Note: the PDK is modified. The flow below ran on ASAP7 with modified .lib files, in which the cells' delays, pin capacitances and power were randomly rescaled. The results are therefore not those of the original ASAP7. The other PDK files (.lef, .gds, wire RC) are unchanged.

## config.mk

```make
export PLATFORM = asap7
export DESIGN_NAME = data_mem_ctrl
export DESIGN_NICKNAME = d
export VERILOG_FILES = /design/src/rtl/data_mem_ctrl.sv
export SDC_FILE = /design/constraint.sdc
export NUM_CORES = 1
export LEC_CHECK = 0
export BUFFER_PORTS_ARGS = -buffer_cell BUFx2_ASAP7_75t_R
export CAP_MARGIN = 20
export CORE_AREA = 1.5 1.5 28.8 29
export CORNER = TC
export DETAILED_ROUTE_END_ITERATION = 8
export DIE_AREA = 0 0 30.3 30.5
export PLACE_DENSITY = 0.91
export SYNTH_ARGS = -nofsm -noshare
export SYNTH_HDL_FRONTEND = slang
export SYNTH_SLANG_ARGS = --single-unit
export TC_NLDM_LIB_FILES = /design/modified/asap7sc7p5t_AO_RVT_TT_nldm_211120.lib /design/modified/asap7sc7p5t_INVBUF_RVT_TT_nldm_220122.lib /design/modified/asap7sc7p5t_OA_RVT_TT_nldm_211120.lib /design/modified/asap7sc7p5t_SIMPLE_RVT_TT_nldm_211120.lib /design/modified/asap7sc7p5t_SEQ_RVT_TT_nldm_220123.lib
```

## constraint.sdc

```tcl
# times in ps, capacitances in fF
create_clock -name clk -period 1410 [get_ports clk]
set_clock_uncertainty 10 [all_clocks]
set_input_delay 352.5 -clock clk [delete_from_list [all_inputs] [get_ports clk]]
set_output_delay 352.5 -clock clk [all_outputs]
set_load 1 [all_outputs]
```

## src/rtl/data_mem_ctrl.sv

```systemverilog
// data_mem_ctrl
// Clocked request/response data memory for the load/store stage.
// Supports byte, halfword and word accesses with sign/zero extension on loads.
// Misaligned or illegal-size requests get an error response and leave the array alone.
// After every reset the array is walked and cleared to zero before requests are accepted.
//
// Parameters:
//   DEPTH        number of 32-bit words (power of two, >= 2)
//   WAIT_STATES  extra cycles between acceptance and array access (0..15)
//
// Ports:
//   clk, rst     clock and synchronous active-high reset
//   req_*        request channel (valid/ready handshake, write, size, signed, addr, wdata)
//   resp_*       response channel (valid/ready handshake, rdata, error)
module data_mem_ctrl #(
  parameter int DEPTH       = 16,
  parameter int WAIT_STATES = 0,
  localparam int AW         = $clog2(DEPTH) + 2
) (
  input  logic          clk,
  input  logic          rst,
  input  logic          req_valid,
  output logic          req_ready,
  input  logic          req_write,
  input  logic [1:0]    req_size,
  input  logic          req_signed,
  input  logic [AW-1:0] req_addr,
  input  logic [31:0]   req_wdata,
  output logic          resp_valid,
  input  logic          resp_ready,
  output logic [31:0]   resp_rdata,
  output logic          resp_error
);

  localparam int IW = AW - 2;

  typedef enum logic [1:0] {CLEAR, IDLE, WAIT, RESP} state_t;

  state_t        state, next_state;
  logic [IW-1:0] clr_idx;
  logic [3:0]    wait_cnt;

  logic          lat_write;
  logic [1:0]    lat_size;
  logic          lat_signed;
  logic [AW-1:0] lat_addr;
  logic [31:0]   lat_wdata;

  logic [31:0]   mem [DEPTH];

  logic          accept;
  logic          do_access;

  logic          acc_write;
  logic [1:0]    acc_size;
  logic          acc_signed;
  logic [AW-1:0] acc_addr;
  logic [31:0]   acc_wdata;
  logic [IW-1:0] acc_idx;
  logic [1:0]    acc_lane;
  logic          acc_err;
  logic [31:0]   rd_word;
  logic [7:0]    rd_byte;
  logic [15:0]   rd_half;
  logic [31:0]   load_val;
  logic [3:0]    wr_be;
  logic [31:0]   wr_data;

  // req_ready is registered and high exactly in IDLE, so it doubles as the accept qualifier.
  assign accept = req_valid && req_ready;

  // With no wait states the access happens on the accepting edge using the live request;
  // otherwise it happens on the last WAIT edge using the latched request.
  assign do_access = ((state == IDLE) && accept && (WAIT_STATES == 0)) ||
                     ((state == WAIT) && (wait_cnt == 4'd1));

  // Access operand selection, alignment check, load extraction and store lane enables.
  always_comb begin
    acc_write  = lat_write;
    acc_size   = lat_size;
    acc_signed = lat_signed;
    acc_addr   = lat_addr;
    acc_wdata  = lat_wdata;
    if (state == IDLE) begin
      acc_write  = req_write;
      acc_size   = req_size;
      acc_signed = req_signed;
      acc_addr   = req_addr;
      acc_wdata  = req_wdata;
    end

    acc_idx  = acc_addr[AW-1:2];
    acc_lane = acc_addr[1:0];

    case (acc_size)
      2'b00:   acc_err = 1'b0;
      2'b01:   acc_err = acc_addr[0];
      2'b10:   acc_err = |acc_addr[1:0];
      default: acc_err = 1'b1;
    endcase

    rd_word = mem[acc_idx];
    rd_byte = rd_word[{acc_lane, 3'b000} +: 8];
    rd_half = acc_addr[1] ? rd_word[31:16] : rd_word[15:0];

    case (acc_size)
      2'b00:   load_val = {{24{acc_signed & rd_byte[7]}}, rd_byte};
      2'b01:   load_val = {{16{acc_signed & rd_half[15]}}, rd_half};
      default: load_val = rd_word;
    endcase

    case (acc_size)
      2'b00: begin
        wr_be   = 4'b0001 << acc_lane;
        wr_data = {4{acc_wdata[7:0]}};
      end
      2'b01: begin
        wr_be   = acc_addr[1] ? 4'b1100 : 4'b0011;
        wr_data = {2{acc_wdata[15:0]}};
      end
      default: begin
        wr_be   = 4'b1111;
        wr_data = acc_wdata;
      end
    endcase
  end

  // State register.
  always_ff @(posedge clk) begin
    if (rst) state <= CLEAR;
    else     state <= next_state;
  end

  // Next-state logic.
  always_comb begin
    next_state = state;
    case (state)
      CLEAR: if (clr_idx == IW'(DEPTH - 1)) next_state = IDLE;
      IDLE:  if (accept) next_state = (WAIT_STATES == 0) ? RESP : WAIT;
      WAIT:  if (wait_cnt == 4'd1) next_state = RESP;
      RESP:  if (resp_ready) next_state = IDLE;
      default: next_state = CLEAR;
    endcase
  end

  // Registered handshake outputs, clear index, wait counter, request latch and response data.
  always_ff @(posedge clk) begin
    if (rst) begin
      req_ready  <= 1'b0;
      resp_valid <= 1'b0;
      resp_rdata <= '0;
      resp_error <= 1'b0;
      clr_idx    <= '0;
      wait_cnt   <= '0;
      lat_write  <= 1'b0;
      lat_size   <= '0;
      lat_signed <= 1'b0;
      lat_addr   <= '0;
      lat_wdata  <= '0;
    end else begin
      req_ready  <= (next_state == IDLE);
      resp_valid <= (next_state == RESP);
      if (state == CLEAR) clr_idx <= clr_idx + 1'b1;
      if ((state == IDLE) && accept) begin
        lat_write  <= req_write;
        lat_size   <= req_size;
        lat_signed <= req_signed;
        lat_addr   <= req_addr;
        lat_wdata  <= req_wdata;
        wait_cnt   <= 4'(WAIT_STATES);
      end else if (state == WAIT) begin
        wait_cnt <= wait_cnt - 4'd1;
      end
      // Stores and errors both return zero data.
      if (do_access) begin
        resp_error <= acc_err;
        resp_rdata <= (acc_err || acc_write) ? 32'h0 : load_val;
      end
    end
  end

  // Array writes: the clear walk, then lane-enabled stores. Reset suppresses any pending commit.
  always_ff @(posedge clk) begin
    if (!rst) begin
      if (state == CLEAR) begin
        mem[clr_idx] <= '0;
      end else if (do_access && acc_write && !acc_err) begin
        for (int k = 0; k < 4; k++) begin
          if (wr_be[k]) mem[acc_idx][8*k +: 8] <= wr_data[8*k +: 8];
        end
      end
    end
  end

endmodule

```

## asap7_excerpts/config.mk

```make
# Excerpt of asap7/config.mk
# A value set with ?= is a default, which the design's own settings replace.
export DONT_USE_CELLS          = *x1p*_ASAP7* *xp*_ASAP7*
export DONT_USE_CELLS          += SDF* ICG*
export PLACE_DENSITY ?= 0.60
export MIN_ROUTING_LAYER       ?= M2
export MIN_CLK_ROUTING_LAYER   ?= M4
export MAX_ROUTING_LAYER       ?= M7
```

## asap7_excerpts/tech.lef

```lef
# Excerpt of asap7/lef/asap7_tech_1x_201209.lef
LAYER M1
  TYPE ROUTING ;
  DIRECTION VERTICAL ;
  PITCH 0.036 ;
  WIDTH 0.018 ;
END M1
LAYER M2
  TYPE ROUTING ;
  DIRECTION HORIZONTAL ;
  WIDTH 0.018 ;
  PITCH 0.045 0.036 ;
END M2
LAYER M3
  TYPE ROUTING ;
  DIRECTION VERTICAL ;
  PITCH 0.036 ;
  WIDTH 0.018 ;
END M3
LAYER M4
  TYPE ROUTING ;
  DIRECTION HORIZONTAL ;
  PITCH 0.048 ;
  WIDTH 0.024 ;
END M4
LAYER M5
  TYPE ROUTING ;
  DIRECTION VERTICAL ;
  PITCH 0.048 ;
  WIDTH 0.024 ;
END M5
LAYER M6
  TYPE ROUTING ;
  DIRECTION HORIZONTAL ;
  PITCH 0.064 ;
  WIDTH 0.032 ;
END M6
LAYER M7
  TYPE ROUTING ;
  DIRECTION VERTICAL ;
  PITCH 0.064 ;
  WIDTH 0.032 ;
  TYPE ROUTING ;
  DIRECTION VERTICAL ;
END M7
# Excerpt of asap7/lef/asap7sc7p5t_28_R_1x_220121a.lef
SITE asap7sc7p5t
  CLASS CORE ;
  SIZE 0.054 BY 0.270 ;
END asap7sc7p5t
```

## asap7_excerpts/setRC.tcl

```tcl
# Excerpt of asap7/setRC.tcl
# Resistance in kohm and capacitance in fF, per um of wire. Final timing uses extracted values instead.
set_layer_rc -layer M2 -resistance 4.62311E-02 -capacitance 1.84542E-01
set_layer_rc -layer M3 -resistance 3.63251E-02 -capacitance 1.53955E-01
set_layer_rc -layer M4 -resistance 2.03083E-02 -capacitance 1.89434E-01
set_layer_rc -layer M5 -resistance 1.93005E-02 -capacitance 1.71593E-01
set_layer_rc -layer M6 -resistance 1.18619E-02 -capacitance 1.76146E-01
set_layer_rc -layer M7 -resistance 1.25311E-02 -capacitance 1.47030E-01
set_wire_rc -signal -resistance 3.23151E-02 -capacitance 1.73323E-01
set_wire_rc -clock -resistance 5.13971E-02 -capacitance 1.44549E-01
```

## asap7_excerpts/modified/cells.lib

```liberty
/* Modified .lib (not the original ASAP7 values) */
/* Excerpt of the modified library that the flow read. It holds, for a selection of cell families,
   the type with the most instances after synthesis (run 1). Some cells of the worst setup path
   after layout (run 1) are included. Delay tables are given for some arcs of that path, cut to the
   rows and columns near its slews and loads. Where several tables fit an arc's edges, the slowest
   sets its delay; tables that set no delay on this path are left out. Further tables are examples,
   with their first few index points only. All files have the units and conditions of the first.
   Other cells, attributes and tables are omitted. */
/* /design/modified/asap7sc7p5t_AO_RVT_TT_nldm_211120.lib (modified) */
library (asap7sc7p5t_AO_RVT_TT_nldm_211120) {
  delay_model : table_lookup;
  capacitive_load_unit (1,ff);
  leakage_power_unit : "1pW";
  time_unit : "1ps";
  voltage_unit : "1V";
  input_threshold_pct_fall : 50;
  input_threshold_pct_rise : 50;
  nom_voltage : 0.7;
  output_threshold_pct_fall : 50;
  output_threshold_pct_rise : 50;
  slew_lower_threshold_pct_fall : 10;
  slew_lower_threshold_pct_rise : 10;
  slew_upper_threshold_pct_fall : 90;
  slew_upper_threshold_pct_rise : 90;
  lu_table_template (delay_template_7x7_x1) {
    variable_1 : input_net_transition;
    variable_2 : total_output_net_capacitance;
  }
  cell (AO21x1_ASAP7_75t_R) {
    area : 0.08748;
    leakage_power () {
      value : 115.266;
    }
    pin (Y) {
      direction : output;
      function : "(A1 * A2) + (B)";
      max_capacitance : 46.08;
      timing () {
        related_pin : "A2";
        timing_sense : positive_unate;
        timing_type : combinational;
        cell_rise (delay_template_7x7_x1) {
          index_1 ("10, 20");
          index_2 ("2.88, 5.76");
          values ( \
            "24.8674, 35.2289", \
            "27.4844, 37.8359" \
          );
        }
      }
    }
    pin (A1) {
      direction : input;
      capacitance : 0.578266;
    }
    pin (A2) {
      direction : input;
      capacitance : 0.592821;
    }
    pin (B) {
      direction : input;
      capacitance : 0.593566;
    }
  }
  cell (AO22x1_ASAP7_75t_R) {
    area : 0.13122;
    pin (Y) {
      direction : output;
      function : "(A1 * A2) + (B1 * B2)";
      max_capacitance : 46.08;
      timing () {
        related_pin : "B1";
        timing_sense : positive_unate;
        timing_type : combinational;
        when : "(!A1 * A2 * B2)";
        cell_fall (delay_template_7x7_x1) {
          index_1 ("10, 20, 40");
          index_2 ("5.76, 11.52, 23.04, 46.08");
          values ( \
            "40.4703, 57.528, 91.2303, 158.452", \
            "43.4328, 60.4964, 94.1958, 161.418", \
            "49.0731, 66.1127, 99.8244, 167.051" \
          );
        }
      }
    }
    pin (A1) {
      direction : input;
      capacitance : 0.388217;
    }
    pin (A2) {
      direction : input;
      capacitance : 0.424919;
    }
    pin (B1) {
      direction : input;
      capacitance : 0.412809;
    }
    pin (B2) {
      direction : input;
      capacitance : 0.44038;
    }
  }
}
/* /design/modified/asap7sc7p5t_INVBUF_RVT_TT_nldm_220122.lib (modified) */
library (asap7sc7p5t_INVBUF_RVT_TT_nldm_211120) {
  lu_table_template (delay_template_7x7_x1) {
    variable_1 : input_net_transition;
    variable_2 : total_output_net_capacitance;
  }
  cell (BUFx10_ASAP7_75t_R) {
    area : 0.20412;
    pin (Y) {
      direction : output;
      function : "A";
      max_capacitance : 368.64;
      timing () {
        related_pin : "A";
        timing_sense : positive_unate;
        timing_type : combinational;
        cell_rise (delay_template_7x7_x1) {
          index_1 ("80, 160, 320");
          index_2 ("92.16, 184.32");
          values ( \
            "80.2575, 119.431", \
            "93.1587, 132.496", \
            "109.983, 148.888" \
          );
        }
      }
    }
    pin (A) {
      direction : input;
      capacitance : 1.42419;
    }
  }
  cell (BUFx2_ASAP7_75t_R) {
    area : 0.0729;
    leakage_power () {
      value : 70.9415;
    }
    pin (Y) {
      direction : output;
      function : "A";
      max_capacitance : 92.16;
      timing () {
        related_pin : "A";
        timing_sense : positive_unate;
        timing_type : combinational;
        cell_rise (delay_template_7x7_x1) {
          index_1 ("5, 10, 20");
          index_2 ("1.44, 2.88, 5.76, 11.52");
          values ( \
            "17.6533, 21.1095, 27.3377, 39.2614", \
            "19.5063, 22.89, 29.2323, 41.0851", \
            "22.8739, 26.2805, 32.4812, 44.3311" \
          );
        }
      }
    }
    pin (A) {
      direction : input;
      capacitance : 0.630449;
    }
  }
  cell (INVx1_ASAP7_75t_R) {
    area : 0.04374;
    leakage_power () {
      value : 43.9966;
    }
    pin (Y) {
      direction : output;
      function : "!A";
      max_capacitance : 46.08;
      timing () {
        related_pin : "A";
        timing_sense : negative_unate;
        timing_type : combinational;
        cell_rise (delay_template_7x7_x1) {
          index_1 ("5, 10, 20");
          index_2 ("0.72, 1.44, 2.88");
          values ( \
            "7.25251, 10.3333, 16.3543", \
            "9.13433, 12.1967, 18.1785", \
            "12.1729, 16.032, 22.2228" \
          );
        }
      }
    }
    pin (A) {
      direction : input;
      capacitance : 0.812106;
    }
  }
}
/* /design/modified/asap7sc7p5t_OA_RVT_TT_nldm_211120.lib (modified) */
library (asap7sc7p5t_OA_RVT_TT_nldm_211120) {
  lu_table_template (delay_template_7x7_x1) {
    variable_1 : input_net_transition;
    variable_2 : total_output_net_capacitance;
  }
  power_lut_template (power_template_7x7_x1) {
    variable_1 : input_transition_time;
    variable_2 : total_output_net_capacitance;
  }
  cell (OA21x2_ASAP7_75t_R) {
    area : 0.10206;
    leakage_power () {
      value : 133.367;
    }
    pin (Y) {
      direction : output;
      function : "(A1 * B) + (A2 * B)";
      max_capacitance : 92.16;
      internal_power () {
        related_pin : "B";
        when : "(!A1 * A2)";
        rise_power (power_template_7x7_x1) {
          index_1 ("5, 10, 20");
          index_2 ("1.44, 2.88, 5.76");
          values ( \
            "0.34498, 0.361651, 0.378565", \
            "0.337626, 0.353794, 0.37114", \
            "0.329314, 0.3368, 0.355639" \
          );
        }
      }
    }
    pin (A1) {
      direction : input;
      capacitance : 0.726636;
    }
    pin (A2) {
      direction : input;
      capacitance : 0.766207;
    }
    pin (B) {
      direction : input;
      capacitance : 0.750177;
    }
  }
  cell (OA33x2_ASAP7_75t_R) {
    area : 0.1458;
    pin (Y) {
      direction : output;
      function : "(A1 * B1) + (A1 * B2) + (A1 * B3) + (A2 * B1) + (A2 * B2) + (A2 * B3) + (A3 * B1) + (A3 * B2) + (A3 * B3)";
      max_capacitance : 92.16;
      timing () {
        related_pin : "B1";
        timing_sense : positive_unate;
        timing_type : combinational;
        when : "(A1 * !A2 * !A3 * !B2 * !B3)";
        cell_rise (delay_template_7x7_x1) {
          index_1 ("20, 40, 80");
          index_2 ("1.44, 2.88");
          values ( \
            "40.8884, 46.1331", \
            "49.6764, 54.8639", \
            "62.1716, 67.5319" \
          );
        }
      }
    }
    pin (A1) {
      direction : input;
      capacitance : 0.675636;
    }
    pin (A2) {
      direction : input;
      capacitance : 0.636437;
    }
    pin (A3) {
      direction : input;
      capacitance : 0.721078;
    }
    pin (B1) {
      direction : input;
      capacitance : 0.719009;
    }
    pin (B2) {
      direction : input;
      capacitance : 0.693615;
    }
    pin (B3) {
      direction : input;
      capacitance : 0.766439;
    }
  }
}
/* /design/modified/asap7sc7p5t_SIMPLE_RVT_TT_nldm_211120.lib (modified) */
library (asap7sc7p5t_SIMPLE_RVT_TT_nldm_211120) {
  lu_table_template (delay_template_7x7_x1) {
    variable_1 : input_net_transition;
    variable_2 : total_output_net_capacitance;
  }
  power_lut_template (power_template_7x7_x1) {
    variable_1 : input_transition_time;
    variable_2 : total_output_net_capacitance;
  }
  cell (AND3x1_ASAP7_75t_R) {
    area : 0.08748;
    leakage_power () {
      value : 53.4028;
    }
    pin (Y) {
      direction : output;
      function : "(A * B * C)";
      max_capacitance : 46.08;
      timing () {
        related_pin : "B";
        timing_sense : positive_unate;
        timing_type : combinational;
        cell_rise (delay_template_7x7_x1) {
          index_1 ("160, 320");
          index_2 ("0.72, 1.44");
          values ( \
            "60.8212, 66.4469", \
            "76.1942, 82.4183" \
          );
        }
      }
    }
    pin (A) {
      direction : input;
      capacitance : 0.684116;
    }
    pin (B) {
      direction : input;
      capacitance : 0.641497;
    }
    pin (C) {
      direction : input;
      capacitance : 0.640656;
    }
  }
  cell (NAND2x1_ASAP7_75t_R) {
    area : 0.08748;
    leakage_power () {
      value : 45.6178;
    }
    pin (Y) {
      direction : output;
      function : "(!A) + (!B)";
      max_capacitance : 46.08;
      timing () {
        related_pin : "A";
        timing_sense : negative_unate;
        timing_type : combinational;
        cell_rise (delay_template_7x7_x1) {
          index_1 ("5, 10, 20");
          index_2 ("0.72, 1.44, 2.88");
          values ( \
            "9.54693, 12.274, 17.593", \
            "11.1251, 13.9417, 19.2429", \
            "14.4906, 17.2541, 22.6211" \
          );
        }
      }
      internal_power () {
        related_pin : "B";
        rise_power (power_template_7x7_x1) {
          index_1 ("5, 10");
          index_2 ("0.72, 1.44");
          values ( \
            "0.317988, 0.330637", \
            "0.305478, 0.315388" \
          );
        }
      }
    }
    pin (A) {
      direction : input;
      capacitance : 1.26743;
    }
    pin (B) {
      direction : input;
      capacitance : 1.26762;
    }
  }
  cell (NOR2x1_ASAP7_75t_R) {
    area : 0.08748;
    leakage_power () {
      value : 61.5471;
    }
    pin (Y) {
      direction : output;
      function : "(!A * !B)";
      max_capacitance : 46.08;
      timing () {
        related_pin : "A";
        timing_sense : negative_unate;
        timing_type : combinational;
        cell_rise (delay_template_7x7_x1) {
          index_1 ("5, 10");
          index_2 ("0.72, 1.44");
          values ( \
            "12.2499, 15.953", \
            "14.2345, 17.9669" \
          );
        }
      }
    }
    pin (A) {
      direction : input;
      capacitance : 0.981333;
    }
    pin (B) {
      direction : input;
      capacitance : 0.996836;
    }
  }
  cell (OR2x2_ASAP7_75t_R) {
    area : 0.08748;
    leakage_power () {
      value : 111.138;
    }
    pin (Y) {
      direction : output;
      function : "(A) + (B)";
      max_capacitance : 92.16;
    }
    pin (A) {
      direction : input;
      capacitance : 0.602993;
    }
    pin (B) {
      direction : input;
      capacitance : 0.619709;
    }
  }
  cell (OR3x1_ASAP7_75t_R) {
    area : 0.08748;
    pin (Y) {
      direction : output;
      function : "(A) + (B) + (C)";
      max_capacitance : 46.08;
      timing () {
        related_pin : "C";
        timing_sense : positive_unate;
        timing_type : combinational;
        cell_rise (delay_template_7x7_x1) {
          index_1 ("10, 20, 40, 80");
          index_2 ("5.76, 11.52, 23.04");
          values ( \
            "51.1329, 82.9906, 146.548", \
            "55.4728, 87.3608, 150.937", \
            "61.914, 93.8335, 157.424", \
            "70.5307, 102.421, 166.019" \
          );
        }
      }
    }
    pin (A) {
      direction : input;
      capacitance : 0.703896;
    }
    pin (B) {
      direction : input;
      capacitance : 0.658144;
    }
    pin (C) {
      direction : input;
      capacitance : 0.658484;
    }
  }
  cell (XNOR2x2_ASAP7_75t_R) {
    area : 0.16038;
    leakage_power () {
      value : 118.269;
    }
    pin (Y) {
      direction : output;
      function : "(A * B) + (!A * !B)";
      max_capacitance : 92.16;
      timing () {
        related_pin : "A";
        timing_sense : positive_unate;
        timing_type : combinational;
        when : "B";
        cell_rise (delay_template_7x7_x1) {
          index_1 ("5, 10, 20");
          index_2 ("1.44, 2.88");
          values ( \
            "28.8239, 33.6883", \
            "30.3436, 35.2075", \
            "33.3028, 38.1505" \
          );
        }
      }
    }
    pin (A) {
      direction : input;
      capacitance : 0.972655;
    }
    pin (B) {
      direction : input;
      capacitance : 0.940348;
    }
  }
}
/* /design/modified/asap7sc7p5t_SEQ_RVT_TT_nldm_220123.lib (modified) */
library (asap7sc7p5t_SEQ_RVT_TT_nldm_220123) {
  lu_table_template (delay_template_7x7) {
    variable_1 : input_net_transition;
    variable_2 : total_output_net_capacitance;
  }
  power_lut_template (passive_power_template_7x1) {
    variable_1 : input_transition_time;
  }
  cell (DFFHQNx1_ASAP7_75t_R) {
    area : 0.2916;
    leakage_power () {
      value : 183.79;
    }
    pin (QN) {
      direction : output;
      function : "IQN";
      max_capacitance : 46.08;
      timing () {
        related_pin : "CLK";
        timing_sense : non_unate;
        timing_type : rising_edge;
        cell_rise (delay_template_7x7) {
          index_1 ("5, 10, 20");
          index_2 ("0.72, 1.44");
          values ( \
            "39.3839, 43.4771", \
            "40.8335, 44.9313", \
            "43.5705, 47.6695" \
          );
        }
      }
    }
    pin (CLK) {
      direction : input;
      capacitance : 0.507968;
      internal_power () {
        when : "(!D * !QN)";
        fall_power (passive_power_template_7x1) {
          index_1 ("5, 10");
          values ( \
            "1.04438, 1.03814" \
          );
        }
      }
    }
    pin (D) {
      direction : input;
      capacitance : 0.59794;
    }
    ff (IQN,IQNN) {
      clocked_on : "CLK";
      next_state : "!D";
    }
  }
}
```

The following results are with the modified .lib, not the original.
# ---- Yosys cells after proc, flatten, opt, wreduce, memory -nomap -nowiden
# Memories as Yosys holds them, arrays and structs flattened.
# Index checks and enable logic that the tools add are counted.
dict set report op_classes {
  add_sub_neg 2
  eq_ne 9
  shifts 2
  mux 43
  n_bitwise 2
  reduce_logical 13
}
# op n
set ops {}
lappend ops {{32-bit one-hot mux with 2 select lines} 2}
lappend ops {{32-bit 2-to-1 mux} 3}
lappend ops {{32-bit OR reduction} 1}
lappend ops {{32-bit by 6-bit variable part select with 8-bit output} 1}
lappend ops {{1-bit 2-to-1 mux} 25}
lappend ops {{16-bit 2-to-1 mux} 1}
lappend ops {{4-bit 2-to-1 mux} 3}
lappend ops {{2-bit 2-to-1 mux} 5}
lappend ops {{2-bit equality test (second input constant)} 4}
lappend ops {{2-bit one-hot mux with 4 select lines} 1}
lappend ops {{4-bit one-hot mux with 2 select lines} 1}
lappend ops {{2-bit by 1-bit equality test with 1-bit output (second input constant)} 3}
lappend ops {{6-bit 2-to-1 mux} 1}
lappend ops {{1-bit logical AND} 5}
lappend ops {{4-bit by 1-bit adder with 4-bit output (second input constant)} 1}
lappend ops {{4-bit by 1-bit equality test with 1-bit output (second input constant)} 1}
lappend ops {{4-bit equality test (second input constant)} 1}
lappend ops {{2-bit logical NOT} 2}
lappend ops {{2-bit OR reduction} 2}
lappend ops {{1-bit by 2-bit << shifter with 4-bit output (first input constant)} 1}
lappend ops {{4-bit by 1-bit subtractor with 4-bit output (second input constant)} 1}
lappend ops {{1-bit one-hot mux with 3 select lines} 1}
lappend ops {{1-bit bitwise AND} 2}
lappend ops {{1-bit logical OR} 2}
lappend ops {{1-bit logical NOT} 1}
dict set report word_totals {
  reg_bits 87
  ram_bits 512
  elab_cells 84
  n_memories 1
}
# name words word_bits rd rd_ports_with_merged_regs wr line_no
set memory_table {}
lappend memory_table {mem 16 32 1 0 1 49} ;# logic [31:0] mem [DEPTH];

# ---- Longest topological paths before layout
# Gate-level depths: netlist (run 1).
dict set report logic_depth {
  word_depth 12
  depth_mapped 15
}

# ---- Worst setup path before layout (run 1)
# OpenSTA, ideal clock, no wires.
dict set report synth_timing {
  path_kind {input port to flip-flop}
  start {input port req_addr[4]}
  end {register resp_rdata[9]}
  setup_time_ps 17.2
  arrival_time_ps 757.6
  t_required_ps 1382.8
  path_slack_ps 625.2
  cell_stages 10
  path_buffers 2
  cell_sequence {OR3x1 AO22x1 BUFx3 BUFx2 OA33x2 OA221x2 OR2x2 OA211x2 OAI22x1 OA21x2}
}
dict set report synth_via {
  elab_chain_cells 6
  word_cells_on_any_way 7
  cone_classes {shift (1); mux (4); bitwise (1); memory (1)}
}
# item line_no
set synth_rtl {}
lappend synth_rtl {{start, declared} 27} ;# input logic [AW-1:0] req_addr,
lappend synth_rtl {{6-bit 2-to-1 mux (*)} 84} ;# if (state == IDLE) begin
lappend synth_rtl {{memory 16 x 32 bit (*)} n/a}
lappend synth_rtl {{32-bit by 6-bit variable part select with 8-bit output} 103} ;# rd_byte = rd_word[{acc_lane, 3'b000} +: 8];
lappend synth_rtl {{1-bit bitwise AND} 107} ;# 2'b00: load_val = {{24{acc_signed & rd_byte[7]}}, rd_byte};
lappend synth_rtl {{32-bit one-hot mux with 2 select lines (*)} 106} ;# case (acc_size)
lappend synth_rtl {{32-bit 2-to-1 mux (*)} 177} ;# resp_rdata <= (acc_err || acc_write) ? 32'h0 : load_val;
lappend synth_rtl {{end signal, assigned} 177}
lappend synth_rtl {{end, declared} 31} ;# output logic [31:0] resp_rdata,
# Mark *: on every way between the ends. The rest lies on a longest branch, timed or not.
# A chain may end at the register's enable or synchronous reset.

# ---- Final worst setup path (run 1)
dict set report layout_timing {
  start {input port req_addr[2]}
  end {register resp_rdata[21]}
}
dict set report layout_via {
  elab_chain_cells 6
  word_cells_on_any_way 8
  cone_classes {shift (1); mux (4); bitwise (2); memory (1)}
}
# item line_no
set layout_rtl {}
lappend layout_rtl {{6-bit 2-to-1 mux (*)} 84}
lappend layout_rtl {{memory 16 x 32 bit (*)} n/a}
lappend layout_rtl {{32-bit by 6-bit variable part select with 8-bit output or 16-bit 2-to-1 mux (tied branches)} {103, 104}}
lappend layout_rtl {{1-bit bitwise AND (on tied branches)} {107, 108}}
lappend layout_rtl {{32-bit one-hot mux with 2 select lines (*)} 106}
lappend layout_rtl {{32-bit 2-to-1 mux (*)} 177}
# Marks and branches as above.

# ---- Cells and area after synthesis (run 1), for the excerpt's cell types
# cell n area_um2
set synth_cells_by_type {}
lappend synth_cells_by_type {DFFHQNx1 599 174.668}
lappend synth_cells_by_type {OA21x2 501 51.132}
lappend synth_cells_by_type {NAND2x1 497 43.478}
lappend synth_cells_by_type {AO21x1 321 28.081}
lappend synth_cells_by_type {AND3x1 275 24.057}
lappend synth_cells_by_type {BUFx2 216 15.746}
lappend synth_cells_by_type {NOR2x1 143 12.510}
lappend synth_cells_by_type {OR2x2 60 5.249}
lappend synth_cells_by_type {INVx1 53 2.318}
lappend synth_cells_by_type {OR3x1 46 4.024}
lappend synth_cells_by_type {OA33x2 33 4.811}
lappend synth_cells_by_type {AO22x1 21 2.756}
lappend synth_cells_by_type {XNOR2x2 2 0.321}
lappend synth_cells_by_type {{types not in the excerpt (28)} 555 72.361}
lappend synth_cells_by_type {{all cells} 3322 441.512}

# ---- Worst setup path after layout (run 1), arc by arc
# With extracted wires. A load is pins plus wire; the timer also models wire resistance, so a delay can differ from the table's value at that load.
dict set report layout_path_start {
  path_kind {input port to flip-flop}
  input_arrival_ps 352.5
}
# cell arc edges wire_delay_in_ps input_transition_ps load_cap_fF cell_delay_ps
set layout_path_arcs {}
lappend layout_path_arcs {BUFx2 A->Y rise->rise 0.1 0.2 3.48 20.3}
lappend layout_path_arcs {OR3x1 C->Y rise->rise 1.0 20.7 11.12 84.3}
lappend layout_path_arcs {BUFx10 A->Y rise->rise 1.5 148.5 115.29 64.2}
lappend layout_path_arcs {AND3x1 B->Y rise->rise 68.1 242.0 0.80 69.4}
lappend layout_path_arcs {OA33x2 B1->Y rise->rise 0.1 24.4 0.77 40.4}
lappend layout_path_arcs {AO21x1 A2->Y rise->rise 0.1 19.0 3.94 30.5}
lappend layout_path_arcs {AOI21x1 A1->Y rise->fall 1.2 36.4 1.36 16.3}
lappend layout_path_arcs {OR4x1 B->Y fall->fall 0.2 18.0 1.95 60.8}
lappend layout_path_arcs {AO22x1 B1->Y fall->fall 0.2 32.4 18.48 80.2}
lappend layout_path_arcs {OA221x2 B2->Y fall->fall 7.6 129.0 0.62 83.1}
dict set report layout_capture {
  arrival_time_ps 981.9
  t_required_ps 1494.8
  path_slack_ps 512.9
}

The following results are with the modified .lib, not the original.
==> results of run 1 <==
[power groups by stage]
stage	sequential, mW	clock, mW	combinational [mW]
after global routing	1.17	0.452	0.347
final	1.17	0.440	0.339
after floorplan	1.20	0	0.328
after global placement	1.20	0	0.332
after detailed placement	1.20	0	0.336
after CTS	1.17	0.439	0.337
[state kept, by name, summed over array words and instances (netlist names)]
signal and flops:
clr_idx 4, lat_addr 6, lat_signed 1, lat_size 2
lat_wdata 32, lat_write 1, mem 512, req_ready 1
resp_error 1, resp_rdata 32, resp_valid 1, state 2
wait_cnt 4
[how the worst max path moves through the flow]
| stage | from | end | slack [ps] |
|---|---|---|---|
| 2_1_floorplan | req_addr[4] | resp_rdata[9] | 625 |
| 3_3_place_gp | req_addr[4] | resp_rdata[24] | 436 |
| 3_5_place_dp | req_addr[4] | resp_rdata[24] | 430 |
| 4_1_cts | req_addr[4] | resp_rdata[24] | 539 |
| 5_1_grt | req_addr[2] | resp_rdata[18] | 499 |
| 6_report | req_addr[2] | resp_rdata[21] | 513 |
[per-stage QoR]
stage | worst slack [ps] | total power [mW] | hold slack (ps)
after floorplan | 625 | 1.53 | 39.2
after global placement | 436 | 1.53 | 42.0
after detailed placement | 430 | 1.54 | 41.7
after CTS | 539 | 1.94 | 41.8
after global routing | 499 | 1.97 | 45.9
final | 513 | 1.94 | 41.7
[per-layer routing]
| metal | GRT usage | vias up | part of all wire |
|---|---|---|---|
| M5 | 0.0199 | 6 | 0.029 |
| M1 | - | 11250 | - |
| M2 | 0.280 | 16581 | 0.34 |
| M6 | 0 | 0 | 0.00011 |
| M4 | 0.0228 | 232 | 0.14 |
| M3 | 0.242 | 2450 | 0.49 |
| M7 | 0.000181 | - | 0 |
[cell usage in the layout, fill, tap and decap left out, types with 68 or more instances in the layout]
cell type,synthesis,layout
AND3x1,275,275
NAND2x1,497,497
AO21x1,321,321
NOR2x1,143,143
AND2x2,76,76
OA21x2,501,501
BUFx2,216,82
OA211x2,135,135
DFFHQNx1,599,599
AO221x1,68,68
[cell type report]
type / instances / area (um2)
Inverter: 55 / 2.48
Fill cell: 3460 / 306
Sequential cell: 599 / 175
Multi-Input combinational cell: 2325 / 232
Clock inverter: 10 / 1.02
Tap cell: 253 / 7.38
Clock buffer: 40 / 11.5
Timing Repair Buffer: 108 / 8.57
[logic make-up after synthesis]
family          after synthesis
compound gates             1191
buf+inv                     398
xor+xnor                      2
simple gates               1132
flops                       599
[worst max-delay path, cell delays in order]
cell and delay (ps):
BUFx2 20, OR3x1 84, BUFx10 64, AND3x1 69
OA33x2 40, AO21x1 31, AOI21x1 16, OR4x1 61
AO22x1 80, OA221x2 83
==> summary.txt, run 1 <==
CTS max path bufs: 3
gr usage total: 0.116
post-synthesis compound-gate area fraction: 0.298
clock root buffer: BUFx8
hpwl dp: 6.07 mm
WL/cell: 2.79 um
DP Area: 425 um2
Least-Margin Pin Slew: 306 ps
top_reg_cell synth: DFFHQNx1
Layout area overhead: -0.855%
WL M2: 3.22 mm
Internal: 1.61 mW
Hold Path Sink: resp_error
pin count of the biggest net entering global routing: 181
capture point of the worst reg-to-reg path: resp_rdata[17]
Die Span Y: 30.5 um
top cells by count, synth: DFFHQNx1 (599), OA21x2 (501), NAND2x1 (497)
Hold WC Path Type: reg -> reg
Synth area leaders: DFFHQNx1 (40%), OA21x2 (12%), NAND2x1 (9.8%)
Yosys reg bits: 599
Startpoint Class: input pin
share of layout cells above drive strength 1: 0.328
Final Cycle Share: 0.636
R2R cell count: 10
grt ovf: 0
Synth top area share: 0.396
area leader, netlist: DFFHQNx1
Slew Limit Fails: 0
sequential area share after synthesis: 0.396
Finished Cell Area: 438 um2
DRC violations left: 0
min Tclk post-route: 897 ps
CP Capture Type: flip-flop
f_max: 1.11 GHz
HP Start: resp_error
vias in the first global route: 26125
FFs w/ async S/R, synth: 0
Slew HR: 0.0452
TritonCTS clock tree: built
Unique masters post-synth: 41
pwr/cell area: 4440 nW/um2
hold buffers post-CTS: 0
area share of fa/ha/maj cells after synthesis: 0
Via density: 9.00
Mapped Avg Cell Area: 0.133 um2
IO buf count: 80
DRT Wirelength: 9.46 mm
syn_nets: 3368
Worst Path Arrival: 982 ps
RR Startpoint: state[1]
H-tree levels: 1
IR drop worst, VDD: 0.00308 V
CTS buffer count: 28
Total Nets Final: 3163
NetSw: 330 uW
Reg power frac: 0.599
via count: 30519
I/O Pins: 81
clock sinks: 599
Die X: 30.3 um
RSZ-0062 raised after global routing: false
Post-CTS Setup Bufs: 0
Clk pin slew, worst setup/hold paths: 22 ps
reg2reg setup slack: 605 ps
Post-Place Cells: 3340
Detail Route M3 WL: 4.65 mm
combinational power share: 0.174
final core occ: 0.589
gpl congestion: 0.602
largest family of logic cells by synthesized area: compound AO/OA/AOI/OAI gates
First-pass DRT Iterations: 4
Syn Inst Count: 3322
final hold vios: 0
status: completed
clock latency on the worst-skew pair: 114 ps
M4 WL post-DR: 1.31 mm
WS Path Type: in -> reg
switching power share of the total: 0.170
Core Area: 744 um2
fin cells: 3390
diode count: 0
first-pass GRT wire length: 14.3 mm
CP required: 1495 ps
Resized cells post-CTS: 0
DRT iter0 DRCs: 982
Fin Setup TNS: 0 ps
Setup violations, final: 0
Core Rows: 101
CP Max Fanout: 135
XOR/XNOR Fraction of Synth Area: 0.000727
simple-gate share of the synthesized area: 0.227
number of synthesis warnings: 1
Cell Area, Synth: 442 um2
top-count cell post-synth: DFFHQNx1
Clk pwr share: 0.226
number of antenna-violating nets in the routed design: 0
static leakage: 286 nW
Hold Path Depth: 1
Die ar.: 924 um2
initial core utilization: 0.594
Max Cap Viol: 0
Note: power is estimated with default switching activity, not from simulation.
==> run 2, diff against run 1 <==
Settings changed: ABC_AREA set to 1, CORE_AREA 1.5 1.5 28.8 29 to 1.5 1.5 30.4 30.6, DIE_AREA 0 0 30.3 30.5 to 0 0 31.9 32.1.
Clock period 1410 ps to 900 ps, I/O delays scaled along.
The following results are with the modified .lib, not the original.
==> run 2 against run 1 <==
Compared with the run above: the flow now finishes with violations (max-slew violations); largest cell class unchanged; utilization rose by 1.4 points; critical endpoint is now mem[5][29]; sequential share of layout area is 5.1 points lower; largest power group unchanged; die area rose by 11%.
==> summary.txt, run 2 <==
RSZ-0062 raised after global routing: false
pin count of the biggest net entering global routing: 110 (-39%)
CP required: 990 ps (-505 ps)
Detail Route M3 WL: 5.36 mm (+15%)
Layout area overhead: 1.06%
min Tclk post-route: 782 ps
Fill cells: 3805 (+10%)
reg2reg setup slack: 118 ps (-487 ps)
setup ws final: 118 ps (-395 ps)
Core Area: 833 um2 (+12%)
H-tree levels: 1 (unchanged)
Max Cap Viol: 0 (unchanged)
Total Nets Final: 3940 (+25%)
grt ovf: 0 (unchanged)
TritonCTS clock tree: built
Resized cells post-CTS: 0 (unchanged)
Slew HR: -0.0857 (-0.131)
Die ar.: 1020 um2 (+11%)
DP Area: 490 um2 (+15%)
top cells by count, synth: AOI21x1 (1265), INVx1 (648), DFFHQNx1 (599)
sequential area share after synthesis: 0.352 (-0.0437)
DRT Wirelength: 11.1 mm (+18%)
diode count: 0 (unchanged)
WHS: 45.3 ps (+3.65 ps)
status: complete, but fails checks
CTS max path bufs: 3 (unchanged)
DRC violations left: 0 (unchanged)
Die Span Y: 32.1 um (+5.2%)
WS Path Type: reg -> reg
top_reg_cell synth: DFFHQNx1
Slew Limit Fails: 81 (+81)
most flop-heavy register: mem
f_max: 1.28 GHz
Cell Area, Synth: 496 um2 (+12%)
Multi-input gate area: 264 um2 (+14%)
Die X: 31.9 um (+5.3%)
final hold vios: 0 (unchanged)
Core Rows: 107 (+5.9%)
Fin Setup TNS: 0 ps (unchanged)
violated checks: max-slew violations
pre-CTS WS: 98.4 ps (-332 ps)
gpl congestion: 0.612 (+1.7%)
most frequent cells in the layout: AOI21x1 (1265), INVx1 (644), DFFHQNx1 (599), AO21x1 (439), NAND2x1 (309)
vias in the first global route: 30621 (+17%)
R2R cell count: 14 (+4)
top flop regs: mem (512), lat_wdata (32), resp_rdata (32)
initial core utilization: 0.596 (+0.00213)
Synth area leaders: DFFHQNx1 (35%), AOI21x1 (30%), AO21x1 (7.8%)
Unique masters post-synth: 32 (-22%)
Setup violations, final: 0 (unchanged)
First-pass DRT Iterations: 5 (+1)
CP Capture Type: flip-flop
Final Power: 3.09 mW (+59%)
Post-CTS Setup Bufs: 0 (unchanged)
Synth top area share: 0.352 (-0.0437)
crit path from: state[1]
DRT iter0 DRCs: 761 (-23%)
clock latency on the worst-skew pair: 122 ps (+8 ps)
WL M2: 3.61 mm (+12%)
first-pass GRT wire length: 16.9 mm (+18%)
CTS buffer count: 29 (+3.6%)
share of layout cells above drive strength 1: 0.0927 (-0.236)
Mapped Avg Cell Area: 0.122 um2 (-8.3%)
Clk pin slew, worst setup/hold paths: 31 ps (+9 ps)
WL/cell: 2.66 um (-4.5%)
CP Max Fanout: 59 (-56%)
static leakage: 357 nW (+25%)
IR drop worst, VDD: 0.00267 V (-13%)
syn_nets: 4117 (+22%)
Yosys reg bits: 599 (unchanged)
Critical Path Sink: mem[5][29]
commonest non-fill, non-tap cell in the layout: AOI21x1
pwr/cell area: 6160 nW/um2 (+39%)
I/O Pins: 81 (unchanged)
M4 WL post-DR: 2.00 mm (+52%)
Final Cycle Share: 0.869
Largest register FFs: 512 (unchanged)
area leader, netlist: DFFHQNx1
Hold WC Path Type: reg -> reg
capture point of the worst reg-to-reg path: mem[5][29]
number of antenna-violating nets in the routed design: 0 (unchanged)
Least-Margin Pin Slew: 347 ps (+41.9 ps)
FF+latch area: 175 um2 (unchanged)
top-count cell post-synth: AOI21x1
Finished Cell Area: 502 um2 (+15%)
Startpoint Class: flip-flop
FFs w/ async S/R, synth: 0 (unchanged)
clock sinks: 599 (unchanged)
gr usage total: 0.127 (+0.0110)
number of synthesis warnings: 1 (unchanged)
Syn Inst Count: 4071 (+23%)
RR Startpoint: state[1]
hold buffers post-CTS: 0 (unchanged)
hpwl dp: 7.39 mm (+22%)
Worst Path Arrival: 872 ps (-110 ps)
IO buf count: 80 (unchanged)
via count: 35151 (+15%)
Via density: 8.40 (-6.7%)
clock root buffer: BUFx8
[run 2: area by class of cell]
| class | count | area share |
|---|---|---|
| Inverter | 656 | 0.0577 |
| Timing Repair Buffer | 152 | 0.0280 |
| Sequential cell | 599 | 0.348 |
| Tap cell | 268 | 0.0156 |
| Clock buffer | 35 | 0.0196 |
| Clock inverter | 17 | 0.00389 |
| Multi-Input combinational cell | 2456 | 0.527 |
[run 2: worst min path at each step]
stage,start,end,slack (ps),cells past startpoint
after floorplan,mem[10][0],mem[10][0],45,3
after global placement,mem[1][1],mem[1][1],46,3
after detailed placement,mem[9][1],mem[9][1],47,3
after CTS,mem[2][26],mem[2][26],46,3
after global routing,mem[8][0],mem[8][0],48,3
final,mem[10][8],mem[10][8],45,3
[run 2: per-stage QoR]
stage	cells	utilization
floorplan	4071	-
global placement	4130	0.588
detailed placement	4131	0.588
CTS	4183	0.602
global route	4183	0.602
finish	4183	0.602
[run 2: logic make-up after synthesis]
kind of cell           share of synthesized area
XOR/XNOR                                0.000323
buffers and inverters                      0.116
AO/OA/AOI/OAI                              0.427
AND/OR/NAND/NOR                            0.105
flip-flops                                 0.352
[run 2: layer usage]
| layer | vias to the layer above | GRT usage |
|---|---|---|
| M3 | 2962 | 0.255 |
| M2 | 18999 | 0.311 |
| M6 | 2 | 0 |
| M5 | 18 | 0.0127 |
| M7 | - | 0 |
| M1 | 12972 | - |
| M4 | 198 | 0.0410 |
[run 2: where the power goes]
group	switching (mW)	internal [mW]
combinational	0.280	0.301
sequential	0.0642	1.79
clock	0.309	0.347
[run 2: critical path: stages (launching register included)]
cell and delay, ps:
DFFHQNx1 85, INVx3 22, NOR2x2 38, BUFx6f 51, AOI21x1 43, NOR2x2 32
NAND2x1 18, AOI21x1 29, AND2x4 53, AOI21x1 32, INVx2 21, NAND2x1 73
NOR2x2 165, AOI21x1 37, AOI21x1 13
